## src/rtl/xor4_parity_arb_pkg.sv

```systemverilog
// rtl/xor4_parity_arb_pkg.sv - shared constants and FSM encoding for xor4_parity_arb
//
// Purpose: single home for the controller state encoding, the requester
// count and the nibble width used by the parity arbiter and its XOR4 cell.
package xor4_parity_arb_pkg;

  localparam int NUM_REQ = 4;  // requesters served by the arbiter
  localparam int NIB_W   = 4;  // bits consumed per CALC cycle

  typedef enum logic [1:0] {
    ST_IDLE = 2'd0,
    ST_CALC = 2'd1,
    ST_DONE = 2'd2
  } state_e;

endpackage

```

## src/rtl/xor4_parity_arb_xor4.sv

```systemverilog
// rtl/xor4_parity_arb_xor4.sv - four-input XOR equation cell
//
// Purpose: the one shared parity reduction element of the datapath; the
// top feeds it one nibble per cycle.
// Ports:
//   nib_i  in  4  nibble to reduce
//   par_o  out 1  XOR of the four nibble bits
module xor4_parity_arb_xor4
  import xor4_parity_arb_pkg::*;
(
  input  logic [NIB_W-1:0] nib_i,
  output logic             par_o
);

  assign par_o = nib_i[0] ^ nib_i[1] ^ nib_i[2] ^ nib_i[3];

endmodule

```

## src/rtl/xor4_parity_arb.sv

```systemverilog
// rtl/xor4_parity_arb.sv - round-robin arbiter computing serial word parity
//
// Purpose: grants one of four requesters, captures its word and folds it
// nibble by nibble through a single XOR4 cell, then reports the parity,
// the requester index and a one-cycle ack.
// Ports:
//   i_clk     in  1          clock, rising edge
//   i_rst_n   in  1          asynchronous active-low reset
//   i_req     in  4          level requests, bit k = requester k
//   i_data    in  4*WORD_W   requester k word at [k*WORD_W +: WORD_W]
//   o_gnt     out 4          one-hot grant, grant edge through DONE
//   o_ack     out 4          one-hot ack pulse in DONE
//   o_valid   out 1          result valid pulse in DONE
//   o_parity  out 1          XOR of all bits of the granted word
//   o_id      out 2          granted requester index
//   o_busy    out 1          high in CALC and DONE
module xor4_parity_arb
  import xor4_parity_arb_pkg::*;
#(
  parameter int WORD_W = 16
) (
  input  logic                    i_clk,
  input  logic                    i_rst_n,
  input  logic [NUM_REQ-1:0]      i_req,
  input  logic [NUM_REQ*WORD_W-1:0] i_data,
  output logic [NUM_REQ-1:0]      o_gnt,
  output logic [NUM_REQ-1:0]      o_ack,
  output logic                    o_valid,
  output logic                    o_parity,
  output logic [1:0]              o_id,
  output logic                    o_busy
);

  localparam int NIB   = WORD_W / NIB_W;
  localparam int CNT_W = (NIB > 1) ? $clog2(NIB) : 1;

  state_e               state_q, state_d;
  logic [1:0]           rr_ptr_q, rr_ptr_d;
  logic [1:0]           id_q, id_d;
  logic [NUM_REQ-1:0]   gnt_q, gnt_d;
  logic [WORD_W-1:0]    shift_q, shift_d;
  logic                 acc_q, acc_d;
  logic [CNT_W-1:0]     cnt_q, cnt_d;

  logic                 xor4_out;
  logic                 pick_vld;
  logic [1:0]           pick_idx;
  logic [1:0]           cand;

  xor4_parity_arb_xor4 u_xor4 (
    .nib_i (shift_q[NIB_W-1:0]),
    .par_o (xor4_out)
  );

  // Round-robin search. Walking offsets from the far end down to 0 lets the
  // closest asserted request to rr_ptr overwrite any farther one.
  always_comb begin
    pick_vld = 1'b0;
    pick_idx = rr_ptr_q;
    cand     = rr_ptr_q;
    for (int i = NUM_REQ - 1; i >= 0; i--) begin
      cand = rr_ptr_q + 2'(i);
      if (i_req[cand]) begin
        pick_vld = 1'b1;
        pick_idx = cand;
      end
    end
  end

  always_comb begin
    state_d  = state_q;
    rr_ptr_d = rr_ptr_q;
    id_d     = id_q;
    gnt_d    = gnt_q;
    shift_d  = shift_q;
    acc_d    = acc_q;
    cnt_d    = cnt_q;
    case (state_q)
      ST_IDLE: begin
        if (pick_vld) begin
          state_d = ST_CALC;
          id_d    = pick_idx;
          gnt_d   = NUM_REQ'(1) << pick_idx;
          shift_d = i_data[int'(pick_idx) * WORD_W +: WORD_W];
          acc_d   = 1'b0;
          cnt_d   = '0;
        end
      end
      ST_CALC: begin
        acc_d   = acc_q ^ xor4_out;
        shift_d = shift_q >> NIB_W;
        cnt_d   = cnt_q + CNT_W'(1);
        // Last nibble is being folded this cycle.
        if (cnt_q == CNT_W'(NIB - 1)) begin
          state_d = ST_DONE;
        end
      end
      ST_DONE: begin
        rr_ptr_d = id_q + 2'd1;
        gnt_d    = '0;
        state_d  = ST_IDLE;
      end
      default: begin
        state_d = ST_IDLE;
        gnt_d   = '0;
      end
    endcase
  end

  always_ff @(posedge i_clk or negedge i_rst_n) begin
    if (!i_rst_n) begin
      state_q  <= ST_IDLE;
      rr_ptr_q <= 2'd0;
      id_q     <= 2'd0;
      gnt_q    <= '0;
      shift_q  <= '0;
      acc_q    <= 1'b0;
      cnt_q    <= '0;
    end else begin
      state_q  <= state_d;
      rr_ptr_q <= rr_ptr_d;
      id_q     <= id_d;
      gnt_q    <= gnt_d;
      shift_q  <= shift_d;
      acc_q    <= acc_d;
      cnt_q    <= cnt_d;
    end
  end

  // Outputs decode straight from registered state so reset clears them
  // without waiting for an edge.
  assign o_gnt    = gnt_q;
  assign o_valid  = (state_q == ST_DONE);
  assign o_ack    = (state_q == ST_DONE) ? gnt_q : '0;
  assign o_parity = (state_q == ST_DONE) & acc_q;
  assign o_id     = (state_q == ST_DONE) ? id_q : 2'd0;
  assign o_busy   = (state_q != ST_IDLE);

endmodule

```

## config.mk

```make
export PLATFORM = ihp-sg13g2
export DESIGN_NAME = xor4_parity_arb
export DESIGN_NICKNAME = d
export VERILOG_FILES = /design/src/rtl/xor4_parity_arb_pkg.sv /design/src/rtl/xor4_parity_arb_xor4.sv /design/src/rtl/xor4_parity_arb.sv
export SDC_FILE = /design/constraint.sdc
export NUM_CORES = 1
export LEC_CHECK = 0
export BUFFER_PORTS_ARGS = -buffer_cell sg13g2_buf_2
export CAP_MARGIN = 20
export CORE_MARGIN = 20
export CORE_UTILIZATION = 49
export CTS_BUF_LIST = sg13g2_buf_8
export CTS_CLUSTER_SIZE = 5
export DETAILED_ROUTE_END_ITERATION = 12
export MAX_ROUTING_LAYER = Metal4
export PLACE_DENSITY = 0.8
export SYNTH_ARGS = -nofsm -noshare
export SYNTH_HDL_FRONTEND = slang
export SYNTH_HIERARCHICAL = 1
export SYNTH_SLANG_ARGS = --single-unit
export TNS_END_PERCENT = 20
```

## constraint.sdc

```tcl
create_clock -name i_clk -period 1.38 [get_ports i_clk]
set_input_delay 0.069 -clock i_clk [delete_from_list [all_inputs] [get_ports i_clk]]
set_output_delay 0.069 -clock i_clk [all_outputs]
set_load 0.005 [all_outputs]
```

## ihp-sg13g2_excerpts/config.mk

```make
# Excerpt of ihp-sg13g2/config.mk
# A value set with ?= is a default, which the design's own settings replace.
export DONT_USE_CELLS += \
sg13g2_lgcp_1 \
sg13g2_sighold \
sg13g2_slgcp_1 \
sg13g2_dfrbp_2
export CORE_MARGIN ?= 17.5
export PLACE_DENSITY ?= 0.65
export MIN_ROUTING_LAYER    ?= Metal2
export MAX_ROUTING_LAYER    ?= Metal5
```

## ihp-sg13g2_excerpts/tech.lef

```lef
# Excerpt of ihp-sg13g2/lef/sg13g2_tech.lef
LAYER Metal1
  TYPE ROUTING ;
  DIRECTION HORIZONTAL ;
  PITCH 0.42 ;
  WIDTH 0.16 ;
END Metal1
LAYER Metal2
  TYPE ROUTING ;
  DIRECTION VERTICAL ;
  PITCH 0.48 ;
  WIDTH 0.20 ;
END Metal2
LAYER Metal3
  TYPE ROUTING ;
  DIRECTION HORIZONTAL ;
  PITCH 0.42 ;
  WIDTH 0.20 ;
END Metal3
LAYER Metal4
  TYPE ROUTING ;
  DIRECTION VERTICAL ;
  PITCH 0.48 ;
  WIDTH 0.20 ;
END Metal4
LAYER Metal5
  TYPE ROUTING ;
  DIRECTION HORIZONTAL ;
  PITCH 0.42 ;
  WIDTH 0.20 ;
END Metal5
# Excerpt of ihp-sg13g2/lef/sg13g2_stdcell.lef
SITE CoreSite
  CLASS CORE ;
  SIZE 0.48 BY 3.78 ;
END CoreSite
```

## ihp-sg13g2_excerpts/setRC.tcl

```tcl
# Excerpt of ihp-sg13g2/setRC.tcl
# Resistance in kohm and capacitance in pF, per um of wire. Final timing uses extracted values instead.
set_layer_rc -layer Metal2 -resistance 2.53519E-03 -capacitance 1.69121E-04
set_layer_rc -layer Metal3 -resistance 1.54329E-03 -capacitance 1.82832E-04
set_layer_rc -layer Metal4 -resistance 6.31424E-04 -capacitance 1.66454E-04
set_layer_rc -layer Metal5 -resistance 6.84051E-04 -capacitance 8.57431E-05
set_wire_rc -signal -resistance 2.07259E-03 -capacitance 1.73072E-04
set_wire_rc -clock -resistance 2.48603E-03 -capacitance 1.44812E-04
```

## ihp-sg13g2_excerpts/cells.lib

```liberty
/* Excerpt of the cell library that the flow read, with its values unchanged. Cells: for some kinds
   of gate, the type with the most total area after synthesis (run 1). Some cells of the worst setup
   path after synthesis (run 1) are included. Some of that path's arcs have their delay table, with
   only the index points near the path's slews and loads. Of an arc's conditions, only those that
   set its delay on the path are kept. Further tables are examples, with their first few index
   points only. Other cells, attributes and tables are omitted. */
/* ihp-sg13g2/lib/sg13g2_stdcell_typ_1p20V_25C.lib */
library (sg13g2_stdcell_typ_1p20V_25C) {
  delay_model : table_lookup;
  capacitive_load_unit (1,pf);
  leakage_power_unit : "1pW";
  time_unit : "1ns";
  voltage_unit : "1V";
  input_threshold_pct_fall : 50;
  input_threshold_pct_rise : 50;
  nom_temperature : 25;
  nom_voltage : 1.2;
  output_threshold_pct_fall : 50;
  output_threshold_pct_rise : 50;
  slew_lower_threshold_pct_fall : 20;
  slew_lower_threshold_pct_rise : 20;
  slew_upper_threshold_pct_fall : 80;
  slew_upper_threshold_pct_rise : 80;
  operating_conditions (sg13g2_stdcell_typ_1p20V_25C) {
    process : 1;
    temperature : 25;
    voltage : 1.2;
  }
  lu_table_template (TIMING_DELAY_7x7ds1) {
    variable_1 : input_net_transition;
    variable_2 : total_output_net_capacitance;
  }
  power_lut_template (passive_POWER_7x1ds1) {
    variable_1 : input_transition_time;
  }
  cell (sg13g2_a21o_1) {
    area : 12.7008;
    pin (X) {
      direction : "output";
      function : "((A1*A2)+B1)";
      timing () {
        related_pin : "A2";
        timing_sense : positive_unate;
        timing_type : combinational;
        when : "!B1";
        cell_rise (TIMING_DELAY_7x7ds1) {
          index_1 ("0.0186, 0.0966, 0.174");
          index_2 ("0.001, 0.0234");
          values ( \
            "0.0846909, 0.155278", \
            "0.117911, 0.188922", \
            "0.142171, 0.214277" \
          );
        }
      }
    }
    pin (A1) {
      direction : "input";
      capacitance : 0.00271758;
    }
    pin (A2) {
      direction : "input";
      capacitance : 0.00280734;
    }
    pin (B1) {
      direction : "input";
      capacitance : 0.00263163;
    }
  }
  cell (sg13g2_a221oi_1) {
    area : 14.5152;
    cell_leakage_power : 157.856;
    pin (Y) {
      direction : "output";
      function : "!((A1*A2)+(B1*B2)+C1)";
    }
    pin (A1) {
      direction : "input";
      capacitance : 0.00296655;
    }
    pin (A2) {
      direction : "input";
      capacitance : 0.00300247;
    }
    pin (B1) {
      direction : "input";
      capacitance : 0.00292453;
    }
    pin (B2) {
      direction : "input";
      capacitance : 0.00302059;
    }
    pin (C1) {
      direction : "input";
      capacitance : 0.0028559;
    }
  }
  cell (sg13g2_and2_1) {
    area : 9.072;
    cell_leakage_power : 137.61;
    pin (X) {
      direction : "output";
      function : "(A*B)";
      timing () {
        related_pin : "B";
        timing_sense : positive_unate;
        timing_type : combinational;
        cell_rise (TIMING_DELAY_7x7ds1) {
          index_1 ("0.0186, 0.0966");
          index_2 ("0.001, 0.0234");
          values ( \
            "0.0708644, 0.139707", \
            "0.101782, 0.171414" \
          );
        }
      }
    }
    pin (A) {
      direction : "input";
      capacitance : 0.00254256;
    }
    pin (B) {
      direction : "input";
      capacitance : 0.00253612;
    }
  }
  cell (sg13g2_buf_16) {
    area : 45.36;
    pin (X) {
      direction : "output";
      function : "A";
      timing () {
        related_pin : "A";
        timing_sense : positive_unate;
        timing_type : combinational;
        cell_rise (TIMING_DELAY_7x7ds1) {
          index_1 ("0.0186, 0.0966");
          index_2 ("0.001, 0.3744");
          values ( \
            "0.0559696, 0.129942", \
            "0.09361, 0.168776" \
          );
        }
      }
    }
    pin (A) {
      direction : "input";
      capacitance : 0.0170499;
    }
  }
  cell (sg13g2_buf_4) {
    area : 14.5152;
    pin (X) {
      direction : "output";
      function : "A";
      timing () {
        related_pin : "A";
        timing_sense : positive_unate;
        timing_type : combinational;
        cell_rise (TIMING_DELAY_7x7ds1) {
          index_1 ("0.0186, 0.0966");
          index_2 ("0.001, 0.0936");
          values ( \
            "0.0708627, 0.146472", \
            "0.112562, 0.189354" \
          );
        }
      }
    }
    pin (A) {
      direction : "input";
      capacitance : 0.00370215;
    }
  }
  cell (sg13g2_dfrbpq_1) {
    area : 48.9888;
    cell_leakage_power : 510.516;
    pin (Q) {
      direction : "output";
      function : "IQ";
      timing () {
        related_pin : "CLK";
        timing_sense : non_unate;
        timing_type : rising_edge;
        cell_rise (TIMING_DELAY_7x7ds1) {
          index_1 ("0.0186, 0.0966");
          index_2 ("0.001, 0.0234, 0.039");
          values ( \
            "0.156312, 0.221556, 0.264872", \
            "0.193883, 0.259702, 0.303134" \
          );
        }
      }
    }
    pin (CLK) {
      direction : "input";
      capacitance : 0.00276968;
      internal_power () {
        rise_power (passive_POWER_7x1ds1) {
          index_1 ("0.0186, 0.0966");
          values ( \
            "0.0110468, 0.0106605" \
          );
        }
      }
    }
    pin (D) {
      direction : "input";
      capacitance : 0.00141962;
    }
    pin (RESET_B) {
      direction : "input";
      capacitance : 0.00508666;
    }
    ff (IQ,IQN) {
      clear : "RESET_B'";
      clocked_on : "CLK";
      next_state : "D";
    }
  }
  cell (sg13g2_mux2_1) {
    area : 18.144;
    cell_leakage_power : 246.339;
    pin (X) {
      direction : "output";
      function : "(!S*A0)+(S*A1)";
    }
    pin (A0) {
      direction : "input";
      capacitance : 0.00278055;
    }
    pin (A1) {
      direction : "input";
      capacitance : 0.00288461;
    }
    pin (S) {
      direction : "input";
      capacitance : 0.00505031;
    }
  }
  cell (sg13g2_mux4_1) {
    area : 38.1024;
    pin (X) {
      direction : "output";
      function : "(A0*(!S0*!S1))+(A1*(S0*!S1))+(A2*(!S0*S1))+(A3*(S0*S1))";
      timing () {
        related_pin : "S0";
        timing_sense : negative_unate;
        timing_type : combinational;
        when : "(A2 * !A3 * S1)";
        cell_fall (TIMING_DELAY_7x7ds1) {
          index_1 ("0.0186, 0.0966");
          index_2 ("0.001, 0.0234");
          values ( \
            "0.194835, 0.275779", \
            "0.234428, 0.315231" \
          );
        }
      }
    }
    pin (A0) {
      direction : "input";
      capacitance : 0.0027824;
    }
    pin (A1) {
      direction : "input";
      capacitance : 0.00275974;
    }
    pin (A2) {
      direction : "input";
      capacitance : 0.00278105;
    }
    pin (A3) {
      direction : "input";
      capacitance : 0.00284281;
    }
    pin (S0) {
      direction : "input";
      capacitance : 0.00824878;
    }
    pin (S1) {
      direction : "input";
      capacitance : 0.00501805;
    }
  }
  cell (sg13g2_nand2b_1) {
    area : 9.072;
    pin (Y) {
      direction : "output";
      function : "!(!A_N*B)";
      timing () {
        related_pin : "A_N";
        timing_sense : positive_unate;
        timing_type : combinational;
        cell_rise (TIMING_DELAY_7x7ds1) {
          index_1 ("0.0186, 0.0966");
          index_2 ("0.001, 0.0234, 0.039");
          values ( \
            "0.0520899, 0.117563, 0.161084", \
            "0.0854411, 0.151485, 0.195193" \
          );
        }
      }
    }
    pin (A_N) {
      direction : "input";
      capacitance : 0.00224218;
    }
    pin (B) {
      direction : "input";
      capacitance : 0.00302537;
    }
  }
  cell (sg13g2_nand3_1) {
    area : 9.072;
    cell_leakage_power : 87.1848;
    pin (Y) {
      direction : "output";
      function : "!(A*B*C)";
    }
    pin (A) {
      direction : "input";
      capacitance : 0.00287977;
    }
    pin (B) {
      direction : "input";
      capacitance : 0.00300949;
    }
    pin (C) {
      direction : "input";
      capacitance : 0.00297917;
    }
  }
}
```

; ---- The excerpt's cells in the synthesized netlist (run 1)
[synth_cells_by_type]
columns = cell, n, total_area_um2
row1 = dfrbpq_1, 29, 1420.7
row2 = mux2_1, 19, 344.7
row3 = a221oi_1, 14, 203.2
row4 = mux4_1, 4, 152.4
row5 = nand3_1, 15, 136.1
row6 = and2_1, 14, 127.0
row7 = a21o_1, 8, 101.6
row8 = buf_16, 1, 45.4
row9 = buf_4, 3, 43.5
row10 = nand2b_1, 3, 27.2
row11 = types not in the excerpt (19), 89, 819.6
row12 = all cells, 199, 3421.5

; ---- Worst setup path after synthesis (run 1), arc by arc
; Ideal clock, no wire load.
[synth_path_start]
kind = reg2reg
launch_clock_arrival_ns = 0.0000
[synth_path_arcs]
columns = cell, arc, edge_in_out, input_slew_ns, load_cap_pF, arc_delay_ns, t_out_ns
row1 = dfrbpq_1, CLK to Q, rise to rise, 0.0000, 0.0195, 0.2011, 0.2011
row2 = nand2b_1, A_N to Y, rise to rise, 0.0882, 0.0062, 0.0970, 0.2982
row3 = a21o_1, A2 to X, rise to rise, 0.0396, 0.0057, 0.1084, 0.4066
row4 = and2_1, B to X, rise to rise, 0.0389, 0.0039, 0.0877, 0.4943
row5 = buf_4, A to X, rise to rise, 0.0309, 0.0326, 0.1033, 0.5976
row6 = buf_16, A to X, rise to rise, 0.0495, 0.0679, 0.0842, 0.6818
row7 = mux4_1, S0 to X, rise to fall, 0.0320, 0.0028, 0.2080, 0.8898
row8 = a21o_1, A2 to X, fall to fall, 0.0378, 0.0014, 0.1095, 0.9993
[synth_capture]
arrival_ns = 0.9993
required_ns = 1.2611
path_slack_ns = 0.2618

==> results of run 1 <==
-- stage by stage --
step                hold WS, ns  total power, mW
finish                   0.1281            4.152
global route             0.1239            4.382
CTS                      0.1199            4.152
detailed placement       0.2870            3.413
global placement         0.2846            3.361
floorplan                0.1660            3.019
-- how the worst max path moves through the flow --
| stage | endpoint | slack [ns] | depth (start not counted) |
|---|---|---|---|
| 2_1_floorplan | shift_q[12] | 0.26 | 7 |
| 3_3_place_gp | shift_q[6] | 0.12 | 7 |
| 5_1_grt | shift_q[2] | 0.001 | 6 |
| 4_1_cts | shift_q[6] | 0.11 | 7 |
| 6_report | shift_q[0] | 0.09 | 7 |
| 3_5_place_dp | shift_q[10] | 0.12 | 6 |
-- flip-flops by register name, summed over array words and instances, names as in the netlist --
register / flops
shift_q: 16
o_gnt: 4
cnt_q: 2
id_q: 2
rr_ptr_q: 2
state_q: 2
acc_q: 1
-- report_power, final --
| part | internal [mW] | switching, mW |
|---|---|---|
| sequential | 1.68 | 0.188 |
| clock | 0.483 | 0.250 |
| combinational | 0.783 | 0.763 |
-- layout make-up --
type	count	area share
flip-flops and latches	29	0.3229
multi-input cells	147	0.3984
inverters	9	0.01113
clock inverters	3	0.003711
repair buffers	106	0.2157
clock buffers	9	0.04825
-- kinds of logic (layout without fill, tap and decap cells) --
family | count (synthesis) | after routing
mux | 23 | 23
xor+xnor | 4 | 4
simple gates | 60 | 60
buf+inv | 23 | 127
compound gates | 60 | 60
flops | 29 | 29
-- cell usage after synthesis (2+ instances only) --
master     n  area [um2]
a21o_1     8       101.6
a21oi_1   11       99.79
a221oi_1  14       203.2
a22oi_1   13       141.0
and2_1    14       127.0
buf_1      5       36.29
buf_2      3       27.22
buf_4      3       43.55
buf_8      2       47.17
dfrbpq_1  29        1421
inv_1      9       48.99
mux2_1    19       344.7
mux4_1     4       152.4
nand2_1   12       87.09
nand2b_1   3       27.22
nand3_1   15       136.1
nor2_1     7       50.80
nor2b_1    2       18.14
o21ai_1   14       127.0
xnor2_1    2       29.03
xor2_1     2       29.03
-- critical path: stages (launching register included) --
cell and delay (ns):
dfrbpq_1 0.23, nand2b_1 0.11, a21o_1 0.12, and2_1 0.13
buf_1 0.18, mux2_1 0.20, a22oi_1 0.10, a21oi_1 0.08
-- per-layer routing --
metal	global-route usage	part of all wire	vias to the layer above
Metal5	-	0	-
Metal4	0.003060	0.021	0
Metal3	0.1292	0.49	35
Metal2	0.1793	0.49	877
Metal1	-	-	974
==> results.yml, run 1 <==
route:
  wl_metal4_um: 174
  metal2_length_um: 4113
  vias: 1886
  wl_per_cell_um: 27.60
  wl_um: 8364
  drcViolationCount: 0
  drtIter0Drc: 83
  postRouteAntennaNets: 0
  via_per_inst: 6.224
  dr.pass1.iters: 4
  metal3_length_um: 4077
synth:
  synth_compound_area_frac: 0.1966
  ys_types: 29
  synth_flop_cell: "dfrbpq_1"
  seq_area_frac_synth: 0.4152
  synth_area_um2: 3422
  synth_xor_area_frac: 0.01697
  syn_avg_cell_area_um2: 17.20
  synth_comb_area_leader: "compound AO/OA/AOI/OAI gates"
  synth-simple-area-share: 0.1533
  syn-num-nets: 269
  synthCells: 199
  synth_seq_cells: 29
  ys_warn_count: 4
  muxShareOfSynthArea: 0.1453
sta:
  slew_violations: 0
  fin_crit_sh: 0.9321
  drv_fanout: 0
  slew_headroom: 0.8227
  worst_slew_pin_slew_ns: 0.4446
  timing_hold_violations_final: 0
  setup_slack_ns: 0.09376
  max_clock_freq_mhz: 777.5
  finClkSkew_ns: 0.002714
  rsz0062_at_grt: "no"
  fin_crit_ns: 1.286
  tns_ns: 0
  finalSetupViolCount: 0
final_layout:
  final_layout_size_suffix_gt1_frac: 0.3201
  nNetsFinal: 372
  final_cell_mix: "buf_2 (86), dfrbpq_1 (29), mux2_1 (19)"
  stdcell_count: 303
  layout.cells.most_common: "buf_2"
  fill_cells: 341
  multiInputGateArea_um2: 1753
  utilization: 0.6675
  seq_area_um2: 1421
  syn_to_final_growth_pct: 28.58
  design_area_um2: 4400
  antenna_cells: 0
floorplan:
  core_area_um2: 6592
  tap_cells: 0
  ios: 83
  rows: 21
  initial_core_util: 0.5191
  die_h_um: 123.6
  fp.dieArea_um2: 15270
  die_w_um: 123.6
grt:
  grt_pass1_vias: 1996
  antenna_found_initial: 0
  grt_max_degree: 9
  grt_first_pass_wirelength_um: 12980
  grt_overflow: 0
  track_usage: 0.1064
flow_run:
  drv_cap: 0
place:
  gp_congestion: 0.7593
  place_ws_ns: 0.1173
  place_hpwl_um: 6828
  dp_cells: 291
  port_buffers: 82
  place_area_um2: 4171
min_path:
  hold_path.class: "input port to async pin"
setup_path:
  path_max_fanout: 7
  cp.required_ns: 1.42
  rr_worst_depth: 7
  reg2reg_to: "shift_q[0]"
  r2r_slack_ns: 0.09
  reg2reg_from: "rr_ptr_q[0]"
  crit_arrival_ns: 1.33
  end_kind: "register"
  start_kind: "register"
  cp-startpoint: "rr_ptr_q[0]"
  crit_type: "register to register"
cts:
  clkTransAtPathRegs_ns: 0.02
  cts_tree: "built"
  numCtsBuffers: 9
  clockRootBuffer: "buf_8"
  clock_path_buffers: 2
  cts_resized: 0
  htree_levels: 3
  hold_buffers: 0
  insertion_delay_ns: 0.17
  cts_sinks: 29
  post-cts-setup-buffers: 0
power:
  ir_drop_mv: 5.871
  p_leak_nw: 165.1
  power_density_nw_per_um2: 943.8
status:
  outcome: "complete, no violations"
Power figures use the tool's default switching activity.
==> inputs of run 2 (changes only) <==
--- a/config.mk
+++ b/config.mk
@@ -5,6 +5,7 @@
 export SDC_FILE = /design/constraint.sdc
 export NUM_CORES = 1
 export LEC_CHECK = 0
+export ABC_AREA = 1
 export BUFFER_PORTS_ARGS = -buffer_cell sg13g2_buf_2
 export CAP_MARGIN = 20
 export CORE_MARGIN = 20
@@ -13,7 +14,7 @@
 export CTS_CLUSTER_SIZE = 5
 export DETAILED_ROUTE_END_ITERATION = 12
 export MAX_ROUTING_LAYER = Metal4
-export PLACE_DENSITY = 0.8
+export PLACE_DENSITY = 0.78
 export SYNTH_ARGS = -nofsm -noshare
 export SYNTH_HDL_FRONTEND = slang
 export SYNTH_HIERARCHICAL = 1
==> run 2 against run 1 <==
The flow now finishes with violations (negative setup slack). Worst setup slack worse by 0.20 ns. Critical path depth is 8 higher. Fmax is 13% lower. Global-route usage is 1.3 points higher. Register-to-register slack worse by 0.20 ns. Final cell count is 50% higher. Flip-flop and latch count stayed put. First-iteration DRC count is 49% higher. Via count is 28% higher. Cell area is 22% higher. Non-clock buffer count is 32 higher.
==> results.yml, run 2 <==
status:
  outcome: "finished, violations left"
  violations: "negative setup slack"
grt:
  grt_overflow: 0
  grt_pass1_vias: 2537
  grt_max_degree: 9
  grt_first_pass_wirelength_um: 15670
  antenna_found_initial: 0
  track_usage: 0.1193
sta:
  max_clock_freq_mhz: 672.8
  finalSetupViolCount: 18
  drv_fanout: 0
  worst_slew_pin_slew_ns: 0.3626
  slew_violations: 0
  finClkSkew_ns: 0.003315
  rsz0062_at_grt: "yes"
  setup_slack_ns: -0.1063
  fin_crit_sh: 1.077
  timing_hold_violations_final: 0
  fin_crit_ns: 1.486
  slew_headroom: 0.8554
synth:
  synth_top_area_share: 0.3662
  synth_area_um2: 3879
  synth_seq_cells: 29
  synthTopCellsByArea: "dfrbpq_1 (37%), nand2_1 (21%), nor2b_1 (7.2%)"
  ys_types: 29
  yosys-top-cells-count: "nand2_1 (112), nor2b_1 (31), dfrbpq_1 (29)"
  synth.largest_area_cell: "dfrbpq_1"
  yosysMostFrequentCell: "nand2_1"
  syn-num-nets: 387
  ys_warn_count: 4
  synth_flop_cell: "dfrbpq_1"
  syn_avg_cell_area_um2: 12.24
  seq_area_frac_synth: 0.3662
  synthCells: 317
route:
  wl_um: 10030
  postRouteAntennaNets: 0
  wl_metal4_um: 265
  wl_per_cell_um: 22.05
  drtIter0Drc: 124
  vias: 2410
  via_per_inst: 5.297
  drcViolationCount: 0
  dr.pass1.iters: 4
  metal3_length_um: 4329
  metal2_length_um: 5437
setup_path:
  crit_end: "shift_q[4]"
  rr_worst_depth: 15
  crit_arrival_ns: 1.53
  crit_chain: "xnor2_1 -> nand2_2 -> buf_1 -> nand2_1 -> nand2b_1 -> nand2_2 -> nand2_2 -> nand2_2 -> nand3_1 -> buf_8 -> inv_2 -> a21oi_1 -> nand2_1 -> nand2b_1 -> nand2_1"
  start_kind: "register"
  reg2reg_to: "shift_q[4]"
  cpMaxStageDelayCell: "dfrbpq_2"
  path_max_fanout: 8
  critical_path.most_common_cell: "nand2_2"
  reg2reg_from: "rr_ptr_q[0]"
  r2r_slack_ns: -0.11
  crit_type: "register to register"
  critPathMaxStageDelay_ns: 0.23
  cp-startpoint: "rr_ptr_q[0]"
  end_kind: "register"
  cp.required_ns: 1.43
final_layout:
  syn_to_final_growth_pct: 38.77
  final_layout_size_suffix_gt1_frac: 0.3429
  fill_cells: 370
  final_cell_mix: "nand2_1 (96), buf_2 (92), buf_1 (37)"
  layout.cells.most_common: "nand2_1"
  largest_reg_flops: 16
  top_register: "shift_q"
  antenna_cells: 0
  nNetsFinal: 524
place:
  port_buffers: 82
  place_hpwl_um: 8127
  place_ws_ns: -0.1703
  gp_congestion: 0.7583
cts:
  cts_sinks: 29
  cts_tree: "built"
  numCtsBuffers: 9
  insertion_delay_ns: 0.17
  hold_buffers: 0
  clock_path_buffers: 2
  clkTransAtPathRegs_ns: 0.02
  htree_levels: 3
  clockRootBuffer: "buf_8"
floorplan:
  core_area_um2: 7385
  initial_core_util: 0.5253
  ios: 83
  die_w_um: 129.0
  fp.dieArea_um2: 16630
  tap_cells: 0
  rows: 22
  die_h_um: 129.0
min_path:
  hold_path.class: "input port to async pin"
flow_run:
  drv_cap: 0
run 2: layout make-up:
cell class              count  area, um2  area share
inverters                  19      114.3     0.02123
clock inverters             3      16.33    0.003033
multi-input cells         257       2328      0.4324
flip-flops and latches     29       1424      0.2646
clock buffers               9      212.3     0.03943
repair buffers            138       1288      0.2393
run 2: metal layers:
metal	up-vias	part of all wire	GRT usage
Metal1	1321	-	-
Metal2	1059	0.54	0.2152
Metal3	30	0.43	0.1341
Metal4	0	0.026	0.004298
Metal5	-	0	-
run 2: how the worst min path moves through the flow:
stage,start,end,slack [ns],depth (start not counted)
CTS,i_rst_n,cnt_q[0],0.09,1
global route,i_rst_n,cnt_q[0],0.09,1
floorplan,i_rst_n,acc_q,0.17,0
finish,i_rst_n,cnt_q[0],0.1,1
global placement,i_rst_n,cnt_q[0],0.26,1
detailed placement,i_rst_n,cnt_q[0],0.27,1
run 2: worst max-delay path, delay by kind of cell (launching register included):
family | cells | cell delay (ns)
AOI/OAI and AO/OA | 1 | 0.06
DFF | 1 | 0.23
buffers and inverters | 3 | 0.24
and+or+nand+nor | 10 | 0.64
xor gates and xnor gates | 1 | 0.18
run 2: logic make-up (layout without fill, tap and decap cells):
kind of cell / Yosys count / count (layout) / share of synthesized area
simple gates: 203 / 203 / 0.4256
compound gates: 48 / 48 / 0.1244
buf+inv: 31 / 169 / 0.06127
flops: 29 / 29 / 0.3662
xor+xnor: 6 / 6 / 0.02245
run 2: timing repair:
| action | in CTS | in global routing |
|---|---|---|
| endpoints found under the hold margin | 0 | 0 |
| endpoints found under the setup margin | 19 | 21 |
| setup buffers | 5 | 2 |
| resized for setup | 20 | 21 |
| pin swaps | 11 | 11 |
run 2: per-stage QoR:
step	cell area, um2	util	hold slack [ns]	std cells	TNS, ns
finish	5383	0.7290	0.09820	455	-1.315
global placement	4957	0.6713	0.2637	437	-1.567
floorplan	3879	-	0.1660	317	0
CTS	5285	0.7157	0.09304	453	-0.8627
detailed placement	4957	0.6713	0.2704	437	-2.436
global route	5383	0.7290	0.09345	455	-4.284
Power of run 2 is left out: the tool's default activity adds up to more than one toggle a clock period on the data nets, which glitch-free logic cannot reach.
==> inputs of run 3 (changes only) <==
==> constraint.sdc (replaced) <==
create_clock -name i_clk -period 1.38 [get_ports i_clk]
set_input_delay 0.207 -clock i_clk [delete_from_list [all_inputs] [get_ports i_clk]]
set_output_delay 0.207 -clock i_clk [all_outputs]
set_load 0.005 [all_outputs]
==> run 3 against run 2 <==
The flow still finishes with violations (negative setup slack). Non-clock buffer count up 7. Count of clock-buffer cells in the layout unchanged. Flip-flop and latch count unchanged. Core utilization up 2.2 points. Global-route usage up 0.54 points. Cell area up 3.1%. Register-to-register slack worse by 0.02 ns. Fmax down 1.3%. Critical path type unchanged.
==> results.yml, run 3 (same netlist as run 2, synthesis figures left out) <==
grt:
  grt_first_pass_wirelength_um: 16380
  antenna_found_initial: 0
  grt_overflow: 0
  grt_max_degree: 9
  track_usage: 0.1247
  grt_pass1_vias: 2542
route:
  drtIter0Drc: 128
  metal2_length_um: 5787
  drcViolationCount: 0
  highest_layer: "Metal4"
  wl_per_cell_um: 22.97
  dr.pass1.iters: 4
  wl_um: 10610
  metal3_length_um: 4382
  postRouteAntennaNets: 0
  wl_metal4_um: 444
  via_per_inst: 5.357
  vias: 2475
setup_path:
  cp.required_ns: 1.42
  reg2reg_from: "rr_ptr_q[0]"
  r2r_slack_ns: -0.13
  crit_chain: "buf_8 -> inv_8 -> nor2_2 -> nor3_2 -> buf_1 -> nor2_1 -> nand2_2 -> nand2_1 -> nand2_2 -> buf_1 -> a21oi_2 -> buf_2 -> inv_2 -> nor2b_2 -> nor2_1 -> nand2_1 -> nand2b_2 -> nand2_1"
  critical_path.most_common_cell: "nand2_1"
  critPathMaxStageDelay_ns: 0.20
  path_max_fanout: 8
  start_kind: "register"
  crit_arrival_ns: 1.55
  end_kind: "register"
  crit_type: "register to register"
  rr_worst_depth: 18
  reg2reg_to: "shift_q[0]"
  cpMaxStageDelayCell: "dfrbpq_2"
cts:
  clockRootBuffer: "buf_8"
  insertion_delay_ns: 0.16
  clkTransAtPathRegs_ns: 0.02
  htree_levels: 3
  numCtsBuffers: 9
  cts_tree: "built"
  clock_path_buffers: 2
  cts_sinks: 29
sta:
  slew_headroom: 0.8845
  setup_slack_ns: -0.1266
  fin_crit_ns: 1.507
  drv_fanout: 0
  worst_slew_pin_slew_ns: 0.2896
  slew_violations: 0
  timing_hold_violations_final: 0
  finalSetupViolCount: 18
  finClkSkew_ns: 0.002007
  fin_crit_sh: 1.092
  max_clock_freq_mhz: 663.8
  rsz0062_at_grt: "yes"
final_layout:
  largest_reg_flops: 16
  top_register: "shift_q"
  antenna_cells: 0
  final_layout_size_suffix_gt1_frac: 0.3853
  syn_to_final_growth_pct: 43.03
  fill_cells: 359
  stdcell_count: 462
  layout.cells.most_common: "buf_2"
  nNetsFinal: 531
  final_cell_mix: "buf_2 (93), nand2_1 (87), buf_1 (43)"
floorplan:
  tap_cells: 0
  die_h_um: 129.0
  fp.dieArea_um2: 16630
  initial_core_util: 0.5253
  core_area_um2: 7385
  rows: 22
  ios: 83
  die_w_um: 129.0
place:
  port_buffers: 82
  dp_cells: 440
  gp_congestion: 0.7670
  place_hpwl_um: 8243
status:
  outcome: "finished, violations left"
  violations: "negative setup slack"
flow_run:
  drv_cap: 0
min_path:
  hold_path.class: "input port to async pin"
-- run 3: changes by cell type in the layout (fill, tap and decap cells not counted), moves of 5 or more --
cell     change
a21oi_1      -5
nand2_2      +9
buf_1        +6
nand2_1      -9
a21oi_2      +5
-- run 3: how the worst max path moves through the flow --
stage	start	to	cells past startpoint
after floorplan	rr_ptr_q[0]	shift_q[5]	14
after CTS	rr_ptr_q[0]	shift_q[2]	17
after global routing	rr_ptr_q[0]	shift_q[12]	18
after global placement	rr_ptr_q[0]	shift_q[4]	18
after detailed placement	rr_ptr_q[0]	shift_q[4]	18
final	rr_ptr_q[0]	shift_q[0]	18
-- run 3: layout make-up --
class / instances / area (um2) / share of cell area
Clock buffer: 9 / 212.3 / 0.03826
Clock inverter: 3 / 16.33 / 0.002943
Inverter: 19 / 123.4 / 0.02224
Multi-Input combinational cell: 257 / 2413 / 0.4349
Sequential cell: 29 / 1424 / 0.2567
Timing Repair Buffer: 145 / 1359 / 0.2449
-- run 3: repair_timing --
item | 4_1_cts | 5_1_grt
hold endpoints to repair | 0 | 0
endpoints found under the setup margin | 17 | 20
hold buffers | 0 | 0
pin swaps | 11 | 9
setup buffers | 9 | 4
resized for setup | 24 | 39
-- run 3: per-layer routing --
| metal | up-vias | GRT usage |
|---|---|---|
| Metal1 | 1327 | - |
| Metal2 | 1080 | 0.2355 |
| Metal3 | 68 | 0.1332 |
| Metal4 | 0 | 0.002865 |
| Metal5 | - | - |
-- run 3: worst max-delay path, delay by kind of cell, from the launching register on --
kind	cells	cell delay, ns
AOI/OAI and AO/OA	1	0.08
DFF	1	0.20
and+or+nand+nor	11	0.66
buffers and inverters	6	0.45
-- run 3: per-stage QoR --
stage	hold slack, ns	util	setup WS, ns	TNS (ns)	area, um2
floorplan	0.2668	-	0.03467	0	3879
global placement	0.2832	0.6757	-0.1079	-1.298	4990
detailed placement	0.2871	0.6757	-0.1358	-1.929	4990
CTS	0.2751	0.7275	-0.06451	-0.8627	5372
global route	0.2801	0.7514	-0.2485	-4.003	5548
finish	0.2759	0.7514	-0.1266	-1.622	5548
Power of run 3 is left out for the same reason.
